**src/rtl/mips_pkg.sv**
```systemverilog
// Shared definitions for the MIPS pipeline slice.
// Holds the register-file geometry, the register index type and the
// pending-write counter geometry used by the issue scoreboard.
package mips_pkg;

    // Number of architectural registers and index width.
    localparam int NREG = 32;
    localparam int AW   = 5;

    // Index of a register file entry.
    typedef logic [AW-1:0] reg_idx_t;

    // Register 0 is hardwired to zero and is never tracked.
    localparam reg_idx_t REG_ZERO = '0;

    // Pending-write counter width and its saturation value.
    localparam int CW = 2;
    localparam logic [CW-1:0] CNT_MAX = '1;

endpackage

```
**src/rtl/reg_scoreboard_sb_counter.sv**
```systemverilog
// sb_counter: pending-write counter for one architectural register.
// Ports:
//   Clk          - system clock
//   Rst          - asynchronous active-high reset
//   Flush        - synchronous clear of the count
//   Inc          - an accepted issue targets this register
//   Wb           - writeback targets this register this cycle
//   Count        - current number of outstanding writes
//   Busy         - registered flag, 1 when Count is non-zero
//   UnderflowEvt - combinational pulse: writeback seen with nothing pending
module sb_counter
    import mips_pkg::*;
(
    input  logic          Clk,
    input  logic          Rst,
    input  logic          Flush,
    input  logic          Inc,
    input  logic          Wb,
    output logic [CW-1:0] Count,
    output logic          Busy,
    output logic          UnderflowEvt
);

    logic          dec;
    logic [CW-1:0] nextCount;

    // A writeback only retires a write if one is outstanding; a writeback
    // with nothing pending is reported rather than wrapping the count.
    // An issue and a retirement in the same cycle cancel each other out.
    always_comb begin
        dec          = Wb && (Count != '0);
        UnderflowEvt = Wb && (Count == '0);
        nextCount    = Count;
        if (Flush) begin
            nextCount = '0;
        end else if (Inc && !dec) begin
            nextCount = Count + CW'(1);
        end else if (dec && !Inc) begin
            nextCount = Count - CW'(1);
        end
    end

    // Busy is taken from the next count so it tracks Count exactly.
    always_ff @(posedge Clk or posedge Rst) begin
        if (Rst) begin
            Count <= '0;
            Busy  <= 1'b0;
        end else begin
            Count <= nextCount;
            Busy  <= (nextCount != '0);
        end
    end

endmodule

```
**src/rtl/reg_scoreboard.sv**
```systemverilog
// reg_scoreboard: issue-side hazard scoreboard for the MIPS register file.
// Counts outstanding writes per register between ID issue and WB, and stalls
// issue while a source is still pending or the destination counter is full.
// The register file writes on posedge and reads on negedge, so a writeback
// that retires the last pending write in the same cycle clears the hazard.
// Ports:
//   Clk, Rst                  - clock, asynchronous active-high reset
//   Flush                     - squash: clear every pending count
//   IssueValid                - instruction presented in ID
//   IssueUse1/2, IssueR1/2    - source use flags and indices
//   IssueRegWrite, IssueDest  - destination write flag and index
//   WbRegWrite, WbWriteR      - writeback port of the register file
//   Stall                     - combinational, hold the instruction in ID
//   Busy                      - registered, bit i set while writes to i pending
//   Underflow                 - registered sticky writeback-without-issue flag
module reg_scoreboard
    import mips_pkg::*;
(
    input  logic            Clk,
    input  logic            Rst,
    input  logic            Flush,
    input  logic            IssueValid,
    input  logic            IssueUse1,
    input  logic            IssueUse2,
    input  reg_idx_t        IssueR1,
    input  reg_idx_t        IssueR2,
    input  logic            IssueRegWrite,
    input  reg_idx_t        IssueDest,
    input  logic            WbRegWrite,
    input  reg_idx_t        WbWriteR,
    output logic            Stall,
    output logic [NREG-1:0] Busy,
    output logic            Underflow
);

    logic [CW-1:0]   cnt [NREG];
    logic [NREG-1:0] underflowEvt;
    logic            accept;
    logic            resR1;
    logic            resR2;
    logic            resDest;
    logic            hz1;
    logic            hz2;
    logic            sat;

    // Register 0 has no counter; it reads as never pending.
    assign cnt[0]          = '0;
    assign Busy[0]         = 1'b0;
    assign underflowEvt[0] = 1'b0;

    // A source is only safe to bypass when the writeback in flight is the
    // last outstanding write to it; with two or more pending, a later
    // producer is still outstanding and the read must wait.
    always_comb begin
        resR1   = WbRegWrite && (WbWriteR == IssueR1)   && (IssueR1   != REG_ZERO);
        resR2   = WbRegWrite && (WbWriteR == IssueR2)   && (IssueR2   != REG_ZERO);
        resDest = WbRegWrite && (WbWriteR == IssueDest) && (IssueDest != REG_ZERO);
        hz1 = IssueUse1 && (IssueR1 != REG_ZERO) && (cnt[IssueR1] != '0)
              && !(resR1 && (cnt[IssueR1] == CW'(1)));
        hz2 = IssueUse2 && (IssueR2 != REG_ZERO) && (cnt[IssueR2] != '0)
              && !(resR2 && (cnt[IssueR2] == CW'(1)));
        sat = IssueRegWrite && (IssueDest != REG_ZERO)
              && (cnt[IssueDest] == CNT_MAX) && !resDest;
        Stall  = IssueValid && !Flush && (hz1 || hz2 || sat);
        accept = IssueValid && !Stall && !Flush;
    end

    for (genvar i = 1; i < NREG; i++) begin : gCnt
        sb_counter uCnt (
            .Clk          (Clk),
            .Rst          (Rst),
            .Flush        (Flush),
            .Inc          (accept && IssueRegWrite && (IssueDest == reg_idx_t'(i))),
            .Wb           (WbRegWrite && (WbWriteR == reg_idx_t'(i))),
            .Count        (cnt[i]),
            .Busy         (Busy[i]),
            .UnderflowEvt (underflowEvt[i])
        );
    end

    // Underflow is sticky across Flush; only reset clears it.
    always_ff @(posedge Clk or posedge Rst) begin
        if (Rst) begin
            Underflow <= 1'b0;
        end else if (|underflowEvt) begin
            Underflow <= 1'b1;
        end
    end

endmodule

```
**config.mk**
```make
export PLATFORM = asap7
export DESIGN_NAME = reg_scoreboard
export DESIGN_NICKNAME = d
export VERILOG_FILES = /design/src/rtl/mips_pkg.sv /design/src/rtl/reg_scoreboard_sb_counter.sv /design/src/rtl/reg_scoreboard.sv
export SDC_FILE = /design/constraint.sdc
export NUM_CORES = 1
export LEC_CHECK = 0
export ABC_AREA = 1
export BUFFER_PORTS_ARGS = -buffer_cell BUFx2_ASAP7_75t_R
export CORE_MARGIN = 1
export CORE_UTILIZATION = 33
export CORNER = TC
export DETAILED_ROUTE_END_ITERATION = 7
export GPL_TIMING_DRIVEN = 1
export PLACE_DENSITY_LB_ADDON = 0.05
export SLEW_MARGIN = 20
export SYNTH_ARGS = -nofsm -noshare
export SYNTH_HDL_FRONTEND = slang
export SYNTH_SLANG_ARGS = --single-unit
```
**constraint.sdc**
```tcl
# times in ps, capacitances in fF
create_clock -name Clk -period 1200 [get_ports Clk]
set_input_delay 180 -clock Clk [delete_from_list [all_inputs] [get_ports Clk]]
set_output_delay 180 -clock Clk [all_outputs]
set_load 1 [all_outputs]
```
# --- Word-level counts from Yosys, hierarchy flattened ---
# Cells that the tools add are included.
# Widths: inputs -> output; s select.
op_classes:
  add_sub_neg: 62
  order_cmp: 3
  n_eq_ne: 68
  n_mux: 102
  bitwise: 3
  n_reduce_logical: 376
op_table:
  columns: ["op", "count"]
  rows:
  - ["$logic_and 1x1->1", 208]
  - ["$mux 2", 99]
  - ["$eq 5x5->1 const B", 32]
  - ["$reduce_bool 2->1", 64]
  - ["$eq 5x4->1 const B", 16]
  - ["$logic_not 1->1", 67]
  - ["$add 2x1->2 const B", 31]
  - ["$logic_not 2->1", 31]
  - ["$sub 2x1->2 const B", 31]
  - ["$eq 5x3->1 const B", 8]
  - ["$reduce_or 31->1", 1]
  - ["$bmux 2 s5", 3]
  - ["$eq 5x2->1 const B", 4]
  - ["$ge 6x6->1 const B", 3]
  - ["$not 5->6", 3]
  - ["$eq 5x5->1", 3]
  - ["$reduce_bool 5->1", 3]
  - ["$eq 5x1->1 const B", 2]
  - ["$eq 2x1->1 const B", 2]
  - ["$eq 2x2->1 const B", 1]
  - ["$logic_or 1x1->1", 2]
totals:
  regBits: 94
  elab_cells: 677

# --- Logic depth before layout (Yosys ltp) ---
# Gate-level depths: netlist of the first run.
logic_depth:
  ltp_word: 22
  depth_mapped: 19
  ltp_nobuf: 17

# --- Hierarchy ---
# From an unflattened synthesis of the first run, not the netlist that was laid out.
hier_totals:
  hier_cells: 1517
  hier_area_um2: 187.805
by_module_without_submodules:
  columns: ["mod", "n_inst", "cells_per_inst", "area_each_um2", "seq_area_each_um2"]
  rows:
  - ["sb_counter (gCnt[10].uCnt ...)", 29, 30, 4.097, 1.137]
  - ["reg_scoreboard", 1, 588, 61.819, 0.379]
  - ["sb_counter (gCnt[9].uCnt)", 1, 30, 3.630, 1.137]
  - ["sb_counter (gCnt[1].uCnt)", 1, 29, 3.543, 1.137]

# --- Worst setup path before layout of the first run ---
# OpenSTA, ideal clock, no wires.
synth_timing:
  path_kind: "input -> output"
  from: "in IssueDest[0]"
  to: "out Stall"
  arrival_time_ps: 395.1
  setup_slack_ps: 624.9
  stages: 12
  n_path_buf: 2
  path_cell_list: "BUFx12f > INVx4 > BUFx4f > NAND2x1 > AOI21x1 > OAI21x1 > NAND2x1 > OAI21x1 > NOR2x1 > OAI21x1 > OAI21x1 > OA211x2"
synth_via:
  elab_chain_len: 9
  word_cells_on_any_way: 15
  cone_classes: "eq/ne: 2; mux: 3; bitwise: 1; reduce/logical: 9"
synth_lines:
  columns: ["element", "line", "rtl"]
  rows:
  - ["start, declared", "reg_scoreboard.sv:28", "input reg_idx_t IssueDest,"]
  - ["$not 5->6 (implied by the code)", "reg_scoreboard.sv:63", "&& (cnt[IssueDest] == CNT_MAX) && !resDest;"]
  - ["$bmux 2 s5", "reg_scoreboard.sv:63", null]
  - ["$mux 2 (implied by the code) (2 in a row)", "reg_scoreboard.sv:63", null]
  - ["$eq 2x2->1", "reg_scoreboard.sv:63", null]
  - ["$logic_and 1x1->1", "reg_scoreboard.sv:63", null]
  - ["$logic_and 1x1->1 (*)", "reg_scoreboard.sv:63", null]
  - ["$logic_or 1x1->1 (*)", "reg_scoreboard.sv:64", "Stall = IssueValid && !Flush && (hz1 || hz2 || sat);"]
  - ["$logic_and 1x1->1 (*)", "reg_scoreboard.sv:64", null]
  - ["end, declared", "reg_scoreboard.sv:31", "output logic Stall,"]
# Mark *: on every way between the ends. The rest lies on a longest branch, timed or not. The select of a mux whose other input is x is not followed.

# --- Final worst setup path of the first run ---
# Same ends and word-level chain as after synthesis.

==> impl_metrics.ini, run 1 <==
[status]
outcome = finished clean

[drt]
drc_errors = 0
dr.pass1.iters = 4
drt-initial-drc-count = 170
ant_nets = 0
dr_total_vias = 11020
viasPerCell = 7.253
drt_wl_total_mm = 4.437
wire_per_inst_um = 2.921

[power]
p_per_area_nw_per_um2 = 953.7
vdd_drop_max_uv = 463.1
power_mw = 0.1466
p_leak_nw = 121.1

[setup_path]
reg2regPathDepth = 16
cp_max_fo = 28
rrSetupSlack_ps = 674
cp.required_ps = 1020
crit_type = in -> out
timing.rr.end = gCnt[13].uCnt.Busy
cp.arrival_ps = 625
startpoint_type = primary input
cp-end-kind = output port
timing.rr.start = gCnt[9].uCnt.Count[0]

[die]
die_x_um = 23.15
io-pin-count = 62
start_util_pct = 33.19
core-area_um2 = 444.7
die_h_um = 23.15
core.rowCount = 78
die_area_um2 = 535.8

[synthesis]
synth.most_common_cell = NAND2x1
netlist_instances = 1285
async_reset_ff_share_pct = 100.0
synthXorXnorAreaFrac_pct = 3.704
synth_adder_area_share_pct = 0
syn_area_per_cell_um2 = 0.1149
synth_common_cells = NAND2x1, INVx1, OAI21x1
ys_seq_elements = 94
synth_compound_area_share_pct = 26.46
yosys.area.top_type_share_pct = 24.14
seq_area_frac_synth_pct = 24.14
post_synth_and_or_nand_nor_area_fraction_pct = 33.17
yosys_warnings = 1
synth_cell_types = 43
syn-cell-area_um2 = 147.6
synth_area_leaders = DFFASRHQNx1, NAND2x1, OAI21x1, AOI21x1, NOR2x1
yosys.area.top_type = DFFASRHQNx1
yosys_most_used_dff = DFFASRHQNx1
synth_comb_area_leader = simple AND/OR/NAND/NOR gates

[clock_tree]
postCtsSetupBuffers = 0
clockBufferDepth = 2
cts.htree.levels = 3
clk_latency_ps = 74
cts_made_buffers = 9
cts_tree = built
holdBufCountCts = 0
cts_num_sinks = 94
cts-root-buf = BUFx4
cts.repair.resized = 0
clkSlewWorstSetupHoldPaths_ps = 29

[timing]
hold_viol = 0
fin_setup_tns_ps = 0
slew_headroom_pct = 28.39
fin_ws_ps = 395.5
setup_viol = 0
finalCritPeriodShare_pct = 67.04
worstMarginPinSlew_ps = 229.2
fmax_ghz = 1.243
post-route-min-period_ps = 804.5
finalMaxSlewViolations = 0
grt_setup_unrepaired = false
fin_skew_ps = 5.227

[global_routing]
overflow = 0
grt_pass1_wl_mm = 6.344
grt_max_degree = 53
grt_pass1_vias = 9830
track_usage_pct = 10.09

[cells_and_area]
finalNonFillerCells = 1519
multiInputGateArea_um2 = 93.49
drive_above_1_share_pct = 17.24
syn2layout_area_growth_pct = 4.119
nFillCells = 2377
regArea_um2 = 35.63
fin_area_um2 = 153.7
final_nets = 1387
antenna_cells = 0

[worst_hold_path]
hp-class = reg -> reg
holdPathEnd = gCnt[27].uCnt.Busy
worstHoldPathCells = 3
hold_start = gCnt[27].uCnt.Count[0]

[placed_design]
postPlaceCellArea_um2 = 151.7
place_congestion = 0.6164
io_buffers = 60
post-place-ws_ps = 340.8
dpl.hpwl_mm = 3.406
dp_cells = 1502

[flow_run]
cap_violations = 0
-- cell families after synthesis --
| group | after synthesis |
|---|---|
| AOI/OAI and AO/OA | 342 |
| xor gates and xnor gates | 34 |
| other | 2 |
| buffers and inverters | 299 |
| DFF | 94 |
| and+or+nand+nor | 514 |
-- cell type report --
class	instances	share of cell area [%]
timing repair buffer	66	3.454
inverter	203	5.949
multi-input combinational	890	60.84
tie	95	2.704
clock inverter	3	0.1708
clock buffer	12	0.7400
tap	156	2.960
sequential	94	23.19
-- worst max-delay path by stage --
stage	endpoint	cells after the start	from	slack, ps
after CTS	Stall	13	IssueDest[0]	398
after detailed placement	gCnt[13].uCnt.Count[0]	17	IssueDest[0]	341
after floorplan	Stall	12	IssueDest[0]	625
after global placement	gCnt[13].uCnt.Busy	17	IssueDest[0]	350
after global routing	Stall	13	IssueDest[0]	376
final	Stall	13	IssueDest[0]	396
-- flip-flops by register name, indices dropped and copies added, names as in the netlist --
| name | count |
|---|---|
| gCnt.uCnt.Count | 62 |
| gCnt.uCnt.Busy | 31 |
| Underflow | 1 |
-- report_power, final --
part	leakage [nW]	total, mW	switching, mW	internal (mW)
Clock	1.59	0.0498	0.0326	0.0172
Combinational	106	0.0458	0.0330	0.0126
Sequential	13.2	0.0510	0.000376	0.0506
-- layout by cell type (no fill, tap or decap), types with 7 or more instances in the layout --
master	n
AND3x1	56
AND2x2	50
BUFx4	9
TIEHIx1	94
OA21x2	30
INVx1	193
OR2x2	7
AO21x1	58
NOR2x1	118
BUFx2	63
OR3x1	32
XNOR2x2	13
NAND2x1	197
XOR2x2	20
NAND3x1	27
AOI21x1	104
NOR2x2	7
DFFASRHQNx1	94
OAI21x1	124
-- metal layers --
metal  share of wire, %  wire length [um]  GRT usage (%)
M2                   42              1851          23.26
M3                   51              2283          21.44
M4                  4.9               218          1.929
M5                  1.8                82          2.137
M6                0.023                 1              0
M7                    0                 0              0
-- critical path, cell delays in order --
cell and delay (ps):
BUFx2 77, INVx4 69, NOR2x1 67, INVx2 36, OAI21x1 20, OAI21x1 13
NAND2x1 21, NOR2x1 17, NOR2x1 15, OAI21x1 14, OAI21x1 19, OA211x2 42
BUFx2 22
-- per-stage QoR --
step                hold WS (ps)  util (%)
floorplan                  79.77         -
detailed placement         86.80     34.13
global route               87.76     34.56
CTS                        85.30     34.44
finish                     83.57     34.56
global placement           85.81     34.13
No activity file was read; power rests on OpenSTA's default activity.
==> run 2, diff against run 1 <==
clock period = 780 ps   (was 1200 ps; I/O delays follow)
==> run 2 against run 1 <==
  * Die area unchanged
  * Global-route usage about the same
  * Final area increased by 0.39%
  * First-iteration DRC count down 7.1%
  * Clock-buffer cell count unchanged
  * Routed wire length about the same
  * Power rose by 60%
  * Register-to-register slack got worse by 420 ps
  * Utilization rose by 0.13 points
==> impl_metrics.ini, run 2 (same netlist as run 1, synthesis figures left out) <==
[timing]
post-route-min-period_ps = 616.8
finalMaxSlewViolations = 0
finalCritPeriodShare_pct = 79.08
slew_headroom_pct = 32.75
setup_viol = 0
hold_viol = 0
worstMarginPinSlew_ps = 215.2
fin_skew_ps = 6.504
hold_slack_ps = 60.97
fmax_ghz = 1.621
fin_ws_ps = 163.2
grt_setup_unrepaired = false
fin_setup_tns_ps = 0

[cells_and_area]
drive_above_1_share_pct = 17.66
largest_register = gCnt.uCnt.Count
layout_commonest_cell = NAND2x1
final_nets = 1393
regArea_um2 = 35.63
reg_top3 = gCnt.uCnt.Count: 62 flops, gCnt.uCnt.Busy: 31 flops, Underflow: 1 flops
multiInputGateArea_um2 = 93.49
syn2layout_area_growth_pct = 4.525
final_cell_mix = NAND2x1, INVx1, OAI21x1, NOR2x1, AOI21x1
largest_register_ffs = 62
antenna_cells = 0
nFillCells = 2391

[clock_tree]
clockBufferDepth = 2
cts_tree = built
cts_made_buffers = 9
postCtsSetupBuffers = 0
clkSlewWorstSetupHoldPaths_ps = 27
cts.htree.levels = 3
clk_latency_ps = 75
cts_num_sinks = 94
cts-root-buf = BUFx4
holdBufCountCts = 0
cts.repair.resized = 0

[drt]
viasPerCell = 7.244
ant_nets = 0
drc_errors = 0
drt_wl_total_mm = 4.436
dr_total_vias = 11060
dr.pass1.iters = 4
drt-initial-drc-count = 158
wire_per_inst_um = 2.907

[global_routing]
grt_pass1_vias = 9815
track_usage_pct = 10.07
grt_max_degree = 51
overflow = 0
grt_pass1_wl_mm = 6.307

[setup_path]
cp.arrival_ps = 500
startpoint_type = primary input
cp.required_ps = 663
crit_type = in -> out
cp-end-kind = output port
cp_max_fo = 23

[power]
vdd_drop_max_uv = 632.0
p_per_area_nw_per_um2 = 1520
p_leak_nw = 121.4
power_mw = 0.2344

[die]
io-pin-count = 62
die_area_um2 = 535.8
core.rowCount = 78
core-area_um2 = 444.7
die_h_um = 23.15
die_x_um = 23.15
start_util_pct = 33.19

[placed_design]
post-place-ws_ps = 105.3
dpl.hpwl_mm = 3.460
place_congestion = 0.6065
io_buffers = 60

[worst_hold_path]
hp-class = in -> async

[status]
outcome = finished clean

[flow_run]
cap_violations = 0
[run 2: cell count changes in the layout (fill, tap and decap cells not counted), sizes merged]
| cell | previous run | this run |
|---|---|---|
| INV | 206 | 207 |
| BUF | 78 | 84 |
[run 2: cell type report]
cell class	instances	area share, %
clock buffer	12	0.8695
tap	156	2.949
clock inverter	4	0.2363
timing repair buffer	72	3.629
multi-input combinational	890	60.60
inverter	203	5.926
tie	95	2.694
sequential	94	23.10
[run 2: path summary, 6_finish.rpt]
check / from / endpoint / slack, ps / depth (start not counted)
max reg2reg: gCnt[28].uCnt.Count[0] / gCnt[18].uCnt.Busy / 253 / 14
min: Rst / gCnt[10].uCnt.Count[1] / 61 / 2
min reg2reg: gCnt[10].uCnt.Count[1] / gCnt[10].uCnt.Count[1] / 84 / 3
max: IssueR1[0] / Stall / 163 / 12
min in group Clk: gCnt[10].uCnt.Count[1] / gCnt[10].uCnt.Count[1] / 84 / 3
max in group asynchronous: Rst / gCnt[20].uCnt.Count[1] / 607 / 3
[run 2: per-layer routing]
layer | global-route usage (%) | wire length (um) | vias up | share of wire [%]
M7 | 0 | 0 | - | 0
M6 | 0 | 0 | 0 | 0
M5 | 2.325 | 96 | 0 | 2.2
M4 | 2.132 | 239 | 66 | 5.4
M3 | 21.38 | 2267 | 472 | 51
M2 | 22.89 | 1831 | 6386 | 41
M1 | - | - | 4131 | -
[run 2: power breakdown]
| group | total, mW | internal (mW) | switching (mW) |
|---|---|---|---|
| logic | 0.0699 | 0.0195 | 0.0502 |
| clock network | 0.0861 | 0.0333 | 0.0528 |
| registers | 0.0784 | 0.0778 | 0.000573 |
| total | 0.234 | 0.131 | 0.104 |
[run 2: critical path, stage by stage]
cell	delay [ps]
BUFx2	54
INVx2	67
NOR2x2	52
NAND2x1	21
AND2x2	24
OAI21x1	13
NAND3x1	18
AOI21x1	15
NAND2x1	19
NOR2x2	24
OA211x2	40
BUFx2	23
[run 2: through the flow]
step | utilization [%] | std cells | cell area, um^2
6_report | 34.69 | 1526 | 154.3
5_1_grt | 34.69 | 1526 | 154.3
4_1_cts | 34.69 | 1526 | 154.3
3_5_place_dp | 34.31 | 1510 | 152.6
3_3_place_gp | 34.31 | 1510 | 152.6
2_1_floorplan | - | 1378 | 151.7
==> run 3, diff against run 2 <==
clock period = 630 ps   (was 780 ps; I/O delays follow)
==> run 3 against run 2 <==
  * Clock-buffer cell count stayed put
  * Final cell count is 0.85% higher
  * Global-route usage about the same
  * Largest power group unchanged
  * Routed wire length barely moved
  * Combinational power is 28% higher
  * Die area unchanged
  * Worst hold slack worse by 25 ps
  * Utilization increased by 0.29 points
  * Non-clock buffer count is 13 higher
==> impl_metrics.ini, run 3 (same netlist as run 1, synthesis figures left out) <==
[timing]
finalCritPeriodShare_pct = 83.10
fin_skew_ps = 5.500
finalMaxSlewViolations = 0
setup_viol = 0
fmax_ghz = 1.910
hold_viol = 0
post-route-min-period_ps = 523.5
fin_setup_tns_ps = 0
slew_headroom_pct = 44.52
grt_setup_unrepaired = false
worstMarginPinSlew_ps = 177.5

[clock_tree]
clockBufferDepth = 2
cts_num_sinks = 94
cts.htree.levels = 3
cts.repair.resized = 0
postCtsSetupBuffers = 0
clkSlewWorstSetupHoldPaths_ps = 28
clk_latency_ps = 74
cts-root-buf = BUFx4
cts_made_buffers = 9
holdBufCountCts = 0
cts_tree = built

[cells_and_area]
largest_register_ffs = 62
finish.utilization_pct = 34.98
regArea_um2 = 35.63
antenna_cells = 0
final_nets = 1406
final_cell_mix = NAND2x1, INVx1, OAI21x1, NOR2x1, AOI21x1
drive_above_1_share_pct = 18.44
syn2layout_area_growth_pct = 5.384
nFillCells = 2386
reg_top3 = gCnt.uCnt.Count: 62 flops, gCnt.uCnt.Busy: 31 flops, Underflow: 1 flops
multiInputGateArea_um2 = 93.49
largest_register = gCnt.uCnt.Count
layout_commonest_cell = NAND2x1

[flow_run]
cap_violations = 0

[die]
die_area_um2 = 535.8
core-area_um2 = 444.7
die_h_um = 23.15
core.rowCount = 78
start_util_pct = 33.19
die_x_um = 23.15
io-pin-count = 62

[drt]
drt_wl_total_mm = 4.435
drt-initial-drc-count = 184
ant_nets = 0
dr.pass1.iters = 4
dr_total_vias = 11140
viasPerCell = 7.237
drc_errors = 0
wire_per_inst_um = 2.882

[setup_path]
cp.required_ps = 536
crit_top_cell = OAI21x1
crit_chain = BUFx2, NOR2x2, NAND2x1, OAI21x1, OAI21x1, NAND2x1, NOR2x1, NOR2x1, OAI21x1, OAI21x1, OA211x2, BUFx2
slowest_stage = NOR2x2
timing.rr.start = gCnt[23].uCnt.Count[0]
max_stage_delay_ps = 56
crit_type = in -> out
startpoint = IssueDest[1]
cp_max_fo = 12
cp-end-kind = output port
cp.arrival_ps = 429
startpoint_type = primary input

[placed_design]
io_buffers = 60
dpl.hpwl_mm = 3.511
place_congestion = 0.6205

[global_routing]
grt_max_degree = 53
grt_pass1_wl_mm = 6.340
grt_pass1_vias = 9939
overflow = 0
track_usage_pct = 10.07

[power]
vdd_drop_max_uv = 802.8
p_leak_nw = 123.2
p_per_area_nw_per_um2 = 1891

[status]
outcome = finished clean

[worst_hold_path]
hp-class = in -> async
run 3: cell count changes in the layout (fill, tap and decap cells not counted), sizes merged:
| cell | before | now |
|---|---|---|
| BUF | 84 | 97 |
run 3: worst max-delay path: cells and delay by family:
| kind | cells | cell delay (ps) |
|---|---|---|
| buf+inv | 2 | 67 |
| simple gates | 5 | 132 |
| compound gates | 5 | 119 |
run 3: path summary, 6_finish.rpt:
kind | end | slack, ps | depth (start not counted)
setup / recovery | Stall | 106 | 12
hold / removal | gCnt[10].uCnt.Count[0] | 36 | 2
setup reg to reg | gCnt[17].uCnt.Busy | 139 | 16
hold reg to reg | gCnt[10].uCnt.Count[1] | 83 | 3
max in group asynchronous | gCnt[20].uCnt.Busy | 476 | 3
min in group Clk | gCnt[30].uCnt.Busy | 81 | 3
run 3: per-layer routing:
metal	wire length [um]	global-route usage (%)	up-vias	part of all wire, %
M5	109	2.528	0	2.5
M7	0	0	-	0
M3	2255	21.23	419	51
M6	0	0	0	0
M2	1884	23.64	6491	42
M1	-	-	4157	-
M4	185	1.349	70	4.2
run 3: power by group:
| part | internal, mW | total (mW) | switching [mW] |
|---|---|---|---|
| clock network | 0.0424 | 0.108 | 0.0653 |
| registers | 0.0963 | 0.0971 | 0.000700 |
| logic | 0.0258 | 0.0894 | 0.0636 |
| total | 0.165 | 0.294 | 0.130 |
run 3: layout make-up:
type                            count  area share, %
Tap cell                          156          2.925
Inverter                          203          5.877
Multi-Input combinational cell    890          60.11
Tie cell                           95          2.672
Timing Repair Buffer               85          4.406
Sequential cell                    94          22.91
Clock buffer                       12         0.8811
Clock inverter                      4         0.2250
run 3: metrics by stage:
step	hold WS [ps]	area, um^2	std cells	setup slack, ps	power (mW)
floorplan	79.77	151.7	1378	187.4	0.1771
global placement	85.13	153.8	1523	64.30	0.1897
detailed placement	85.13	153.8	1523	59.45	0.1896
CTS	35.47	155.5	1539	115.2	0.2984
global route	29.56	155.5	1539	100.1	0.3082
finish	35.94	155.5	1539	106.5	0.2942
